===== src/rtl/arch_defs_pkg.sv =====
// arch_defs_pkg: shared architecture constants and the UART transmitter state type.
package arch_defs_pkg;
  localparam int DATA_WIDTH = 8;
  localparam int UART_DEFAULT_CLKS_PER_BIT = 434;
  typedef enum logic [2:0] {IDLE, START, DATA, PARITY, STOP} uart_tx_state_t;
endpackage


===== src/rtl/byte_fifo.sv =====
// byte_fifo: circular buffer with wrapping pointers, registered count, full/empty flags.
module byte_fifo #(
  parameter int DEPTH = 4,
  parameter int WIDTH = 8
) (
  input  logic             clk,
  input  logic             reset,
  input  logic             push_i,
  input  logic             pop_i,
  input  logic [WIDTH-1:0] din_i,
  output logic [WIDTH-1:0] dout_o,
  output logic             full_o,
  output logic             empty_o
);
  localparam int AW = $clog2(DEPTH);
  logic [WIDTH-1:0] mem_q [DEPTH];
  logic [AW-1:0] wr_ptr_q, rd_ptr_q;
  logic [AW:0] count_q;
  logic do_push, do_pop;
  assign do_pop = pop_i && !empty_o;
  // a full FIFO still accepts a write when the head leaves in the same cycle
  assign do_push = push_i && (!full_o || do_pop);
  assign full_o = count_q == (AW+1)'(DEPTH);
  assign empty_o = count_q == '0;
  assign dout_o = mem_q[rd_ptr_q];
  always_ff @(posedge clk) begin
    if (do_push) mem_q[wr_ptr_q] <= din_i;
  end
  always_ff @(posedge clk) begin
    if (reset) begin
      wr_ptr_q <= '0;
      rd_ptr_q <= '0;
      count_q <= '0;
    end else begin
      if (do_push) wr_ptr_q <= wr_ptr_q + 1'b1;
      if (do_pop) rd_ptr_q <= rd_ptr_q + 1'b1;
      count_q <= count_q + (AW+1)'(do_push) - (AW+1)'(do_pop);
    end
  end
endmodule


===== src/rtl/uart_tx_port.sv =====
// uart_tx_port: FIFO-buffered 8N1 serial transmitter with pollable status flags.
// Define UART_TX_PARITY_EN to insert an even-parity bit between data and stop.
module uart_tx_port
  import arch_defs_pkg::*;
#(
  parameter int CLKS_PER_BIT = UART_DEFAULT_CLKS_PER_BIT,
  parameter int FIFO_DEPTH = 4
) (
  input  logic                  clk,
  input  logic                  reset,
  input  logic                  wr_en,
  input  logic [DATA_WIDTH-1:0] wr_data,
  input  logic                  clr_overflow,
  output logic                  uart_tx,
  output logic                  fifo_full,
  output logic                  fifo_empty,
  output logic                  busy,
  output logic                  overflow,
  output logic                  tx_done
);
  localparam int BW = $clog2(CLKS_PER_BIT);
  uart_tx_state_t state_q;
  logic [BW-1:0] baud_q;
  logic [2:0] bit_q;
  logic [DATA_WIDTH-1:0] shift_q, head;
  logic tx_q, done_q, ovf_q, pop, bit_end;
`ifdef UART_TX_PARITY_EN
  logic par_q;
`endif
  byte_fifo #(.DEPTH(FIFO_DEPTH), .WIDTH(DATA_WIDTH)) u_fifo (
    .clk(clk),
    .reset(reset),
    .push_i(wr_en),
    .pop_i(pop),
    .din_i(wr_data),
    .dout_o(head),
    .full_o(fifo_full),
    .empty_o(fifo_empty)
  );
  assign bit_end = baud_q == BW'(CLKS_PER_BIT-1);
  // STOP hands straight over to the next frame so queued bytes leave with no idle gap
  assign pop = !fifo_empty && (state_q == IDLE || (state_q == STOP && bit_end));
  assign uart_tx = tx_q;
  assign tx_done = done_q;
  assign overflow = ovf_q;
  assign busy = state_q != IDLE || !fifo_empty;
  always_ff @(posedge clk) begin
    if (reset) begin
      state_q <= IDLE;
      baud_q <= '0;
      bit_q <= '0;
      shift_q <= '0;
      tx_q <= 1'b1;
      done_q <= 1'b0;
      ovf_q <= 1'b0;
`ifdef UART_TX_PARITY_EN
      par_q <= 1'b0;
`endif
    end else begin
      baud_q <= (state_q == IDLE || bit_end) ? '0 : baud_q + 1'b1;
      done_q <= state_q == STOP && baud_q == BW'(CLKS_PER_BIT-2);
      ovf_q <= (wr_en && fifo_full && !pop) || (ovf_q && !clr_overflow);
      if (pop) begin
        shift_q <= head;
        state_q <= START;
        tx_q <= 1'b0;
`ifdef UART_TX_PARITY_EN
        par_q <= ^head;
`endif
      end else if (bit_end) begin
        case (state_q)
          START: begin
            state_q <= DATA;
            bit_q <= '0;
            tx_q <= shift_q[0];
          end
          DATA: begin
            if (bit_q == 3'd7) begin
`ifdef UART_TX_PARITY_EN
              state_q <= PARITY;
              tx_q <= par_q;
`else
              state_q <= STOP;
              tx_q <= 1'b1;
`endif
            end else begin
              bit_q <= bit_q + 1'b1;
              shift_q <= shift_q >> 1;
              tx_q <= shift_q[1];
            end
          end
`ifdef UART_TX_PARITY_EN
          PARITY: begin
            state_q <= STOP;
            tx_q <= 1'b1;
          end
`endif
          default: begin
            state_q <= IDLE;
            tx_q <= 1'b1;
          end
        endcase
      end
    end
  end
endmodule


===== config.mk =====
export PLATFORM = asap7
export DESIGN_NAME = uart_tx_port
export DESIGN_NICKNAME = d
export VERILOG_FILES = /design/src/rtl/arch_defs_pkg.sv /design/src/rtl/byte_fifo.sv /design/src/rtl/uart_tx_port.sv
export SDC_FILE = /design/constraint.sdc
export NUM_CORES = 1
export LEC_CHECK = 0
export ABC_AREA = 0
export BUFFER_PORTS_ARGS = -buffer_cell BUFx4_ASAP7_75t_R
export CORE_MARGIN = 1.2
export CORE_UTILIZATION = 55
export CORNER = BC
export DETAILED_ROUTE_END_ITERATION = 8
export GPL_TIMING_DRIVEN = 0
export PLACE_DENSITY = 0.84
export SETUP_SLACK_MARGIN = 5.0
export SYNTH_ARGS = -nofsm -noshare
export SYNTH_HDL_FRONTEND = slang
export SYNTH_SLANG_ARGS = --single-unit

===== constraint.sdc =====
# times in ps, capacitances in fF
create_clock -name clk -period 240 [get_ports clk]
set_input_delay 12 -clock clk [delete_from_list [all_inputs] [get_ports clk]]
set_output_delay 12 -clock clk [all_outputs]
set_load 1 [all_outputs]

# [Yosys cells after proc, flatten, opt, wreduce, memory -nomap -nowiden]
# Memory sizes are Yosys's and may differ from the RTL's. A register that Yosys moved wholly into a read port is not among the register bits.
# Index checks and enable logic that the tools add are counted.
[totals] inputBits=12 output_inout_bits=6 wordCells=77 ram_bits=32 memories=1 register_bits=33
[mem_list] memory="u_fifo.mem_q" words=4 width=8 read_ports=1 rd_ports_with_merged_regs=1 write_ports=1 line="byte_fifo.sv:16" rtl="logic [WIDTH-1:0] mem_q [DEPTH];"
[classes] n_eq_ne=11 n_reduce_logical=29 mux=18 n_bitwise=1 add_sub_neg=6
[ops] cell="8-bit 2-to-1 mux" n=4
[ops] cell="9-bit == test (second input constant)" n=2
[ops] cell="3-bit case mux with 2 select lines" n=2
[ops] cell="9-bit by 1-bit adder with 9-bit output (second input constant)" n=1
[ops] cell="3-bit == test (second input constant)" n=3
[ops] cell="1-bit logical AND" n=8
[ops] cell="1-bit 2-to-1 mux" n=7
[ops] cell="3-bit logical NOT" n=2
[ops] cell="3-bit 2-to-1 mux" n=2
[ops] cell="2-bit inequality test (second input constant)" n=3
[ops] cell="2-bit nonzero test" n=3
[ops] cell="1-bit logical OR" n=5
[ops] cell="2-bit by 1-bit adder with 2-bit output (second input constant)" n=2
[ops] cell="1-bit logical NOT" n=4
[ops] cell="2-bit 2-to-1 mux" n=2
[ops] cell="2-bit AND reduction" n=2
[ops] cell="4-bit AND reduction" n=1
[ops] cell="2-bit OR reduction" n=2
[ops] cell="3-bit by 1-bit adder with 3-bit output" n=1
[ops] cell="3-bit by 1-bit adder with 3-bit output (second input constant)" n=1
[ops] cell="3-bit by 1-bit == test with 1-bit output (second input constant)" n=1
[ops] cell="3-bit by 2-bit == test with 1-bit output (second input constant)" n=1
[ops] cell="3-bit inequality test (second input constant)" n=1
[ops] cell="3-bit AND reduction" n=1
[ops] cell="4 further kinds" n=4

# [Logic depth before layout (Yosys ltp)]
# Gate-level depths: netlist of the first run.
[logic_depth] word_depth=9 mapped_depth=12 depth_no_buf=10

# [Cells and area by module]
# Synthesis of the first run repeated with hierarchy kept, for this count alone.
[hier_totals] cells_unflattened=384 area_unflattened_um2=49.208
[by_module_without_submodules] module="byte_fifo" seq_area_each_um2=11.956 area_per_inst_um2=29.073 cells_per_inst=224 n_inst=1
[by_module_without_submodules] module="uart_tx_port" seq_area_each_um2=7.582 area_per_inst_um2=20.135 cells_per_inst=160 n_inst=1

# [Worst setup path before layout of the first run]
# OpenSTA, ideal clock, no wires.
[synth_timing] path_kind="flip-flop to flip-flop" startpoint="reg baud_q[6]" endpoint="reg u_fifo.count_q[2]" t_required_ps=225.0 period_less_slack_ps=268.8 path_stages_with_launch=12 setup_ps=15.0 arrival_ps=253.8 slack_ps=-28.8 path_buffers=1 path_cell_list="DFFHQNx1 > INVx2 > OR4x1 > OA31x2 > OR2x2 > BUFx3 > NAND2x1 > AOI21x1 > FAx1 > XNOR2x2 > XNOR2x2 > AND2x2"
[synth_via] elab_chain_len=9
[synth_lines] item="start: declaration" line="uart_tx_port.sv:23" rtl="logic [BW-1:0] baud_q;"
[synth_lines] item="start signal: assignment" line="uart_tx_port.sv:60" rtl="baud_q <= (state_q == IDLE || bit_end) ? '0 : baud_q + 1'b1;"
[synth_lines] item="9-bit == test (*)" line="uart_tx_port.sv:40" rtl="assign bit_end = baud_q == BW'(CLKS_PER_BIT-1);"
[synth_lines] item="1-bit logical AND (*)" line="uart_tx_port.sv:42" rtl="assign pop = !fifo_empty && (state_q == IDLE || (state_q == STOP && bit_end));"
[synth_lines] item="1-bit logical OR (*)" line="uart_tx_port.sv:42"
[synth_lines] item="1-bit logical AND (*)" line="uart_tx_port.sv:42"
[synth_lines] item="1-bit logical AND (*)" line="byte_fifo.sv:20" rtl="assign do_pop = pop_i && !empty_o;"
[synth_lines] item="1-bit logical OR" line="byte_fifo.sv:22" rtl="assign do_push = push_i && (!full_o || do_pop);"
[synth_lines] item="1-bit logical AND" line="byte_fifo.sv:22"
[synth_lines] item="3-bit by 1-bit adder with 3-bit output" line="byte_fifo.sv:37" rtl="count_q <= count_q + (AW+1)'(do_push) - (AW+1)'(do_pop);"
[synth_lines] item="3-bit by 1-bit subtractor with 3-bit output (*)" line="byte_fifo.sv:37"
[synth_lines] item="end signal: assignment" line="byte_fifo.sv:37"
[synth_lines] item="end: declaration" line="byte_fifo.sv:18" rtl="logic [AW:0] count_q;"
# Mark *: on every way between the ends. The rest lies on a longest branch, timed or not.
# A chain may end at the register's enable or synchronous reset.

# [Worst setup path after layout of the first run]
[layout_timing] startpoint="reg baud_q[1]" endpoint="reg u_fifo.count_q[2]"
# Same word-level chain as after synthesis.

==> summary.md, run 1 <==
| Metric | Value |
|---|---|
| Syn_area_per_cell | 0.1249 µm² |
| Quantity of I/O buffers inserted on ports | 17 |
| Std cell rows | 33 |
| Initial Util | 0.5786 |
| H-tree Lvls | 3 |
| Number of top-level pins | 18 |
| Synthesized-area fraction occupied by xor and xnor cells | 0.01715 |
| Hold Slack | 3.150 ps |
| Die height | 11.70 µm |
| GR Util All Layers | 0.07940 |
| Total power per unit cell area | 34660 nW/µm² |
| Slew of the pin with the lowest slew margin | 56.78 ps |
| Area of the core | 82.27 µm² |
| Area growth syn-to-layout | 14.92% |
| Synth cell types | 40 |
| Worst-skew pair later-pin latency | 46 ps |
| Cells after synthesis | 381 |
| Initial DRC count | 54 |
| # fillers | 422 |
| Most common cell after layout, fill and taps aside | DFFHQNx1 |
| DR pass1 iterations | 4 |
| Tmin final | 243.6 ps |
| Static Leak | 0.03437 µW |
| CTS Buf Count | 9 |
| Status | finished, violations left |
| Number of max-cap violations | 0 |
| Peak Freq | 4.106 GHz |
| First-pass GRT wire length | 1.405 mm |
| Max Fanout on Critical Path | 4 |
| Failing checks | setup timing |
| Vias in the first global route | 3076 |
| WS Path Type | reg2reg |
| Simple-gate share of the synthesized area | 0.2723 |
| Vias per std cell | 6.716 |
| YS warnings | 1 |
| Residual DRC | 0 |
| Register area share after synthesis | 0.4104 |
| Largest net degree at the start of global routing | 11 |
| Net count after synthesis | 394 |
| Nature of the critical path startpoint | flip-flop |
| Arrival time worst endpoint | 282 ps |
| Non-Filler Instances | 504 |
| Die area | 137.0 µm² |
| Area share of fa/ha/maj cells after synthesis | 0.004288 |
| Mapped cell area | 47.60 µm² |
| Critical Path RT | 278 ps |
| FF+latch area | 19.60 µm² |
| DR WL/cell | 1.718 µm |
| Hold path depth | 4 |
| Area of the multi-input gates | 23.88 µm² |
| Die width | 11.70 µm |
| Clock Skew | 4.563 ps |
| Grt ovf | 0 |
| FF-to-FF Start | baud_q[1] |
| CTS tree | built |
| Post-route cell area | 54.70 µm² |
| DR vias | 3385 |
| Final net count | 446 |
| Diode count | 0 |
| Worst Hold Launch | reset |
| Synth Register Bits | 67 |
| Placed instance count | 464 |
| Pwr Total | 1896 µW |
| Root Buffer | BUFx2 |
| Min-delay worst type | in2reg |
| Maximum vdd drop | 7.795 mV |
| Clock tree buffer depth | 2 |
| Worst reg2reg endpoint | u_fifo.count_q[2] |
| Commonest cells after routing, fill and taps aside | 63 x DFFHQNx1, 57 x INVx1, 42 x AND3x1, 37 x BUFx2, 24 x NAND2x1 |
| Complex-gate fraction of the synthesized area | 0.2067 |
| Placement Cell Area | 51.38 µm² |
| Setup violations, final | 1 |
| Fin worst setup slack | -3.562 ps |
| Endpoint type of the worst setup path | flip-flop |
| Layout cell share with drive strength beyond 1 | 0.3653 |
| Total wire length | 866 µm |
| Final hold vios | 0 |
| Crit share post-route | 1.015 |
| Slew Limit Headroom | 0.8226 |
| Fin. max-slew vios | 0 |
| RSZ-0062 raised after global routing | yes |
| Largest family of logic cells by synthesized area | simple AND/OR/NAND/NOR gates |
| Reg2reg path depth | 10 |
| R2r setup slk | -4 ps |
| Clk sinks | 67 |
| Worst-path clk slew | 25 ps |
| Post-route ant nets | 0 |
| Hold endpoint | shift_q[0] |
| Dpl hpwl | 599.5 µm |
| Placer Congestion | 0.5549 |
==> synth_stat cells, drive strengths merged <==
master | count | area, µm²
AND2 | 15 | 1.312
AND3 | 44 | 3.980
AND4 | 3 | 0.3062
AND5 | 1 | 0.1166
AO21 | 38 | 3.543
AO22 | 1 | 0.1312
AO221 | 4 | 0.5832
AOI21 | 7 | 0.8165
AOI211 | 4 | 0.6998
AOI22 | 1 | 0.1458
BUF | 19 | 1.589
DFFHQN | 67 | 19.54
FA | 1 | 0.2041
INV | 60 | 2.654
NAND2 | 27 | 2.479
NOR2 | 16 | 1.458
NOR3 | 2 | 0.3208
OA21 | 14 | 1.429
OA211 | 15 | 1.750
OA22 | 1 | 0.1458
OA31 | 1 | 0.2187
OAI21 | 2 | 0.2333
OAI22 | 1 | 0.1458
OR2 | 4 | 0.3499
OR3 | 21 | 1.895
OR4 | 5 | 0.5103
OR5 | 2 | 0.2333
XNOR2 | 3 | 0.4957
XOR2 | 2 | 0.3208
==> critical path, stage by stage, from the launching register on <==
cell	delay, ps
DFFHQNx1	47
INVx2	10
OR3x1	27
OA31x2	23
OR2x2	23
NAND2x2	8
AOI21x1	12
FAx1	20
XNOR2x2	29
XNOR2x2	20
AND2x2	14
==> layout make-up <==
type | count | share of cell area
Inverter | 60 | 0.04877
Multi-Input combinational cell | 235 | 0.4366
Sequential cell | 67 | 0.3582
Clock buffer | 15 | 0.02372
Tap cell | 66 | 0.03518
Clock inverter | 1 | 0.001333
Timing Repair Buffer | 42 | 0.06850
Buffer | 18 | 0.02772
==> power by group <==
group | leakage (µW) | switching (µW) | internal (µW) | total (µW)
registers | 0.0108 | 88.4 | 695 | 783
clock network | 0.000930 | 146 | 111 | 257
logic | 0.0226 | 399 | 457 | 856
==> kinds of logic after synthesis <==
kind of cell | count (synthesis)
AO/OA/AOI/OAI | 89
flip-flops | 67
AND/OR/NAND/NOR | 140
buffers and inverters | 79
XOR/XNOR | 5
adder cells (fa/ha/maj) | 1
==> metal layers <==
layer | vias up | share of wire | track usage | wire length (µm)
M1 | 1381 | - | - | -
M2 | 1800 | 0.41 | 0.1846 | 351
M3 | 176 | 0.49 | 0.1567 | 425
M4 | 28 | 0.079 | 0.02370 | 68
M5 | 0 | 0.024 | 0.02142 | 21
M6 | 0 | 0 | 0 | 0
M7 | - | 0 | 0 | 0
==> per-stage QoR <==
stage / util / setup TNS, ps / worst slack, ps
after global routing: 0.6649 / -8.422 / -8.422
after detailed placement: 0.6245 / -36.32 / -36.32
after CTS: 0.6640 / -4.889 / -4.889
final: 0.6649 / -3.562 / -3.562
after global placement: 0.6245 / -34.59 / -34.59
after floorplan: - / -24.65 / -24.65
==> what timing repair did <==
action | in CTS | in global routing
hold endpoints to repair | 34 | 0
gates cloned | 0 | 0
hold buffers | 12 | 0
gates resized for setup | 3 | 3
setup endpoints to repair | 2 | 17
setup buffers | 11 | 2
pin swaps | 3 | 5
==> worst max path at each step <==
| stage | from | to | slack (ps) | depth (start not counted) |
|---|---|---|---|---|
| 2_1_floorplan | baud_q[6] | u_fifo.count_q[2] | -25 | 11 |
| 3_3_place_gp | baud_q[6] | u_fifo.count_q[2] | -35 | 11 |
| 3_5_place_dp | baud_q[6] | u_fifo.count_q[2] | -36 | 11 |
| 4_1_cts | baud_q[2] | u_fifo.count_q[2] | -5 | 11 |
| 5_1_grt | baud_q[2] | u_fifo.count_q[2] | -8 | 10 |
| 6_report | baud_q[1] | u_fifo.count_q[2] | -4 | 10 |
==> flip-flops by register name, indices dropped and copies added (netlist names), named ones only <==
signal           flops
bit_q                3
tx_done              1
u_fifo.count_q       3
u_fifo.rd_ptr_q      2
state_q              3
u_fifo.wr_ptr_q      2
baud_q               9
shift_q              8
uart_tx              1
overflow             1
u_fifo.mem_q        32
Note: power is estimated with default switching activity, not from simulation.
==> run 2: changes to the inputs <==
Settings changed: MAX_ROUTING_LAYER from default to M5.
==> summary.md, run 2 (synthesis gave the netlist of run 1 again) <==
| Metric | Value |
|---|---|
| Status | finished, violations left |
| Failing checks | setup timing |
| Total power per unit cell area | 34650 nW/µm² |
| Most common cell after layout, fill and taps aside | DFFHQNx1 |
| Reg with most FFs | u_fifo.mem_q |
| Initial DRC count | 50 |
| Kind of cell adding the most delay to the critical path | simple AND/OR/NAND/NOR gates |
| Std cell rows | 33 |
| Crit path buffers/inverters | 1 |
| Dpl ws | -36.40 ps |
| Tmin final | 242.7 ps |
| Total wire length | 868 µm |
| Post-route cell area | 54.70 µm² |
| Slowest stage delay, CP | 47 ps |
| Area of the core | 82.27 µm² |
| DR vias | 3375 |
| Pwr Total | 1896 µW |
| Residual DRC | 0 |
| Crit share post-route | 1.011 |
| Arrival time worst endpoint | 281 ps |
| CTS Buf Count | 9 |
| Largest registers | u_fifo.mem_q x32, baud_q x9, shift_q x8 |
| Dpl hpwl | 599.5 µm |
| Root Buffer | BUFx2 |
| Clk sinks | 67 |
| Vias per std cell | 6.696 |
| Placer Congestion | 0.5886 |
| Diode count | 0 |
| Slew Limit Headroom | 0.8233 |
| First-pass GRT wire length | 1.403 mm |
| Peak Freq | 4.121 GHz |
| Worst-path clk slew | 25 ps |
| Die width | 11.70 µm |
| Die area | 137.0 µm² |
| Initial Util | 0.5786 |
| Slew of the pin with the lowest slew margin | 56.53 ps |
| DR WL/cell | 1.722 µm |
| Clock tree buffer depth | 2 |
| Area growth syn-to-layout | 14.92% |
| Placed instance count | 464 |
| Worst-skew pair later-pin latency | 46 ps |
| GR Util All Layers | 0.1032 |
| Endpoint type of the worst setup path | flip-flop |
| CP max stage cell | DFFHQNx1 |
| CTS tree | built |
| Fin worst setup slack | -2.664 ps |
| Min-delay worst type | in2reg |
| CP cell instances | INVx2 > OR3x1 > OA31x2 > OR2x2 > NAND2x2 > AOI21x1 > FAx1 > XNOR2x2 > XNOR2x2 > AND2x2 |
| Number of max-cap violations | 0 |
| Critical Path RT | 278 ps |
| Number of top-level pins | 18 |
| Non-Filler Instances | 504 |
| # fillers | 422 |
| Grt ovf | 0 |
| H-tree Lvls | 3 |
| Layout cell share with drive strength beyond 1 | 0.3653 |
| Setup violations, final | 1 |
| CP most frequent cell | XNOR2x2 |
| RSZ-0062 raised after global routing | yes |
| Largest net degree at the start of global routing | 11 |
| Placement Cell Area | 51.38 µm² |
| Largest register FFs | 32 |
| Final hold vios | 0 |
| Fin. max-slew vios | 0 |
| WS Path Type | reg2reg |
| Post-route ant nets | 0 |
| Die height | 11.70 µm |
| DR pass1 iterations | 4 |
| Commonest cells after routing, fill and taps aside | 63 x DFFHQNx1, 57 x INVx1, 42 x AND3x1, 37 x BUFx2, 24 x NAND2x1 |
| Nature of the critical path startpoint | flip-flop |
| Vias in the first global route | 3074 |
| Quantity of I/O buffers inserted on ports | 17 |
| Hold Slack | 3.165 ps |
| Maximum vdd drop | 7.812 mV |
| Final net count | 446 |
| Clock Skew | 4.316 ps |
| Static Leak | 0.03437 µW |
| Max Fanout on Critical Path | 4 |
## run 2: cell counts in the layout (fill, tap and decap cells not counted)
No cell type changed its count.
## run 2: area by class of cell
cell class	count	area [µm²]	share of cell area
plain buffers	18	1.516	0.02772
clock buffers	15	1.298	0.02372
clock inverters	1	0.07290	0.001333
inverters	60	2.668	0.04877
multi-input cells	235	23.88	0.4366
flip-flops and latches	67	19.60	0.3582
well taps	66	1.925	0.03518
repair buffers	42	3.747	0.06850
## run 2: metrics by stage
step / TNS [ps] / util
5_1_grt: -8.421 / 0.6649
3_5_place_dp: -36.40 / 0.6245
2_1_floorplan: -24.65 / -
3_3_place_gp: -34.67 / 0.6245
4_1_cts: -4.960 / 0.6640
6_report: -2.664 / 0.6649
## run 2: repair_timing
item	CTS	global route
hold endpoints to repair	34	0
resized for setup	3	3
setup buffers	11	2
pin swaps	3	5
hold buffers	12	0
cloned	0	0
endpoints found under the setup margin	2	16
## run 2: metal layers
| metal | vias up | GRT usage | routed length [µm] |
|---|---|---|---|
| M1 | 1381 | - | - |
| M6 | 0 | - | 0 |
| M7 | - | - | 0 |
| M2 | 1809 | 0.1844 | 359 |
| M3 | 160 | 0.1560 | 423 |
| M5 | 0 | 0.02293 | 21 |
| M4 | 25 | 0.02282 | 63 |
## run 2: worst paths after layout
check / startpoint / to / slack [ps] / depth (start not counted)
min reg2reg: shift_q[3] / shift_q[3] / 36 / 1
min: reset / shift_q[0] / 3 / 4
max reg2reg: baud_q[1] / u_fifo.count_q[2] / -3 / 10
max: baud_q[1] / u_fifo.count_q[2] / -3 / 10
## run 2: power by group
group / total, µW / internal, µW / switching [µW]
clock: 257 / 111 / 146
sequential: 783 / 695 / 88.5
combinational: 856 / 457 / 399
## run 2: worst min-delay path: stages
cell	delay, ps
BUFx2	10
BUFx4	19
AO221x1	15
AOI21x1	5
==> run 3: changes to the inputs <==
Settings changed: CORE_ASPECT_RATIO from default to 0.5.
==> summary.md, run 3 (synthesis gave the netlist of run 1 again) <==
| Metric | Value |
|---|---|
| Largest register FFs | 32 |
| Die area | 139.7 µm² |
| Largest registers | u_fifo.mem_q x32, baud_q x9, shift_q x8 |
| DR pass1 iterations | 4 |
| Number of top-level pins | 18 |
| Most common cell after layout, fill and taps aside | DFFHQNx1 |
| Arrival time worst endpoint | 284 ps |
| Grt ovf | 0 |
| H-tree Lvls | 3 |
| Min-delay worst type | in2reg |
| Reg2reg path depth | 9 |
| Nature of the critical path startpoint | flip-flop |
| Largest net degree at the start of global routing | 13 |
| Die height | 8.978 µm |
| Setup violations, final | 1 |
| Post-route ant nets | 0 |
| Vias per std cell | 7.106 |
| Failing checks | setup timing |
| Slew Limit Headroom | 0.8208 |
| Layout cell share with drive strength beyond 1 | 0.3540 |
| Endpoint type of the worst setup path | flip-flop |
| Final hold vios | 0 |
| WS Path Type | reg2reg |
| Clock Skew | 3.078 ps |
| GR Util All Layers | 0.1064 |
| RSZ-0062 raised after global routing | yes |
| Area growth syn-to-layout | 17.24% |
| Pwr Total | 2198 µW |
| Initial DRC count | 73 |
| CTS tree | built |
| Tmin final | 243.1 ps |
| Placer Congestion | 0.6089 |
| Area of the core | 81.15 µm² |
| DR vias | 3418 |
| Dpl hpwl | 633.1 µm |
| Clk sinks | 67 |
| Vias in the first global route | 3211 |
| Maximum vdd drop | 14.74 mV |
| Commonest cells after routing, fill and taps aside | 65 x DFFHQNx1, 58 x INVx1, 42 x AND3x1, 26 x BUFx4 |
| Final net count | 443 |
| Root Buffer | BUFx4 |
| Initial Util | 0.5866 |
| Diode count | 0 |
| CTS Buf Count | 9 |
| First-pass GRT wire length | 1.467 mm |
| Max Fanout on Critical Path | 4 |
| Quantity of I/O buffers inserted on ports | 17 |
| Hold Slack | 3.017 ps |
| Worst-skew pair later-pin latency | 47 ps |
| Reg with most FFs | u_fifo.mem_q |
| Slew of the pin with the lowest slew margin | 57.34 ps |
| Clock tree buffer depth | 2 |
| Crit share post-route | 1.013 |
| Fin. max-slew vios | 0 |
| Hold path depth | 4 |
| DR WL/cell | 1.873 µm |
| Static Leak | 0.03615 µW |
| Total wire length | 901 µm |
| Peak Freq | 4.113 GHz |
| Status | finished, violations left |
| Residual DRC | 0 |
| Total power per unit cell area | 39380 nW/µm² |
| Worst-path clk slew | 17 ps |
| Number of max-cap violations | 0 |
| Fin worst setup slack | -3.149 ps |
| Die width | 15.56 µm |
| Std cell rows | 23 |
| Critical Path RT | 281 ps |
[run 3: cell count changes in the layout (fill, tap and decap cells not counted), sizes merged]
cell and delta:
BUF -2, INV -1
[run 3: metal layers]
| metal | up-vias | routed length [µm] | global-route usage |
|---|---|---|---|
| M1 | 1375 | - | - |
| M2 | 1829 | 347 | 0.1727 |
| M3 | 192 | 449 | 0.1726 |
| M4 | 22 | 83 | 0.02884 |
| M5 | 0 | 20 | 0.02109 |
| M6 | 0 | 0 | - |
| M7 | - | 0 | - |
[run 3: report_power, final]
group / total, µW / internal [µW] / switching (µW)
logic: 855 / 452 / 403
registers: 784 / 695 / 88.3
clock network: 559 / 394 / 165
total: 2200 / 1540 / 657
[run 3: area by class of cell]
cell class	count	area, µm²
Fill cell	405	25.34
Buffer	18	1.516
Sequential cell	67	19.57
Clock buffer	16	3.368
Multi-Input combinational cell	235	23.88
Inverter	60	2.654
Timing Repair Buffer	39	3.485
Tap cell	46	1.341
[run 3: worst max-delay path: stages (launching register included)]
cell and delay, ps:
DFFHQNx1 47, OR4x1 38, OA31x2 25, OR2x2 22, NAND2x2 8, AOI21x1 11, FAx1 20, XNOR2x2 29
XNOR2x2 20, AND2x2 14
[run 3: worst paths after layout]
kind	start	to	slack (ps)
max	baud_q[7]	u_fifo.count_q[2]	-3
min reg2reg	shift_q[5]	shift_q[5]	37
min	reset	shift_q[0]	3
max reg2reg	baud_q[7]	u_fifo.count_q[2]	-3
[run 3: repair_timing]
item                                    in CTS  in global routing
setup buffers                                8                  2
endpoints found under the hold margin       35                  0
resized for setup                            2                  1
hold buffers                                12                  0
pin swaps                                    3                  5
endpoints found under the setup margin       2                  1
[run 3: per-stage QoR]
step | utilization | setup WS, ps | TNS [ps] | cells | cell area (µm²)
final | 0.6877 | -3.149 | -3.149 | 481 | 55.81
after global routing | 0.6877 | -11.58 | -11.58 | 481 | 55.81
after detailed placement | 0.6259 | -37.26 | -39.61 | 444 | 50.80
after floorplan | - | -24.65 | -24.65 | 381 | 47.72
after CTS | 0.6872 | -8.764 | -8.764 | 480 | 55.77
after global placement | 0.6259 | -33.66 | -33.66 | 444 | 50.80
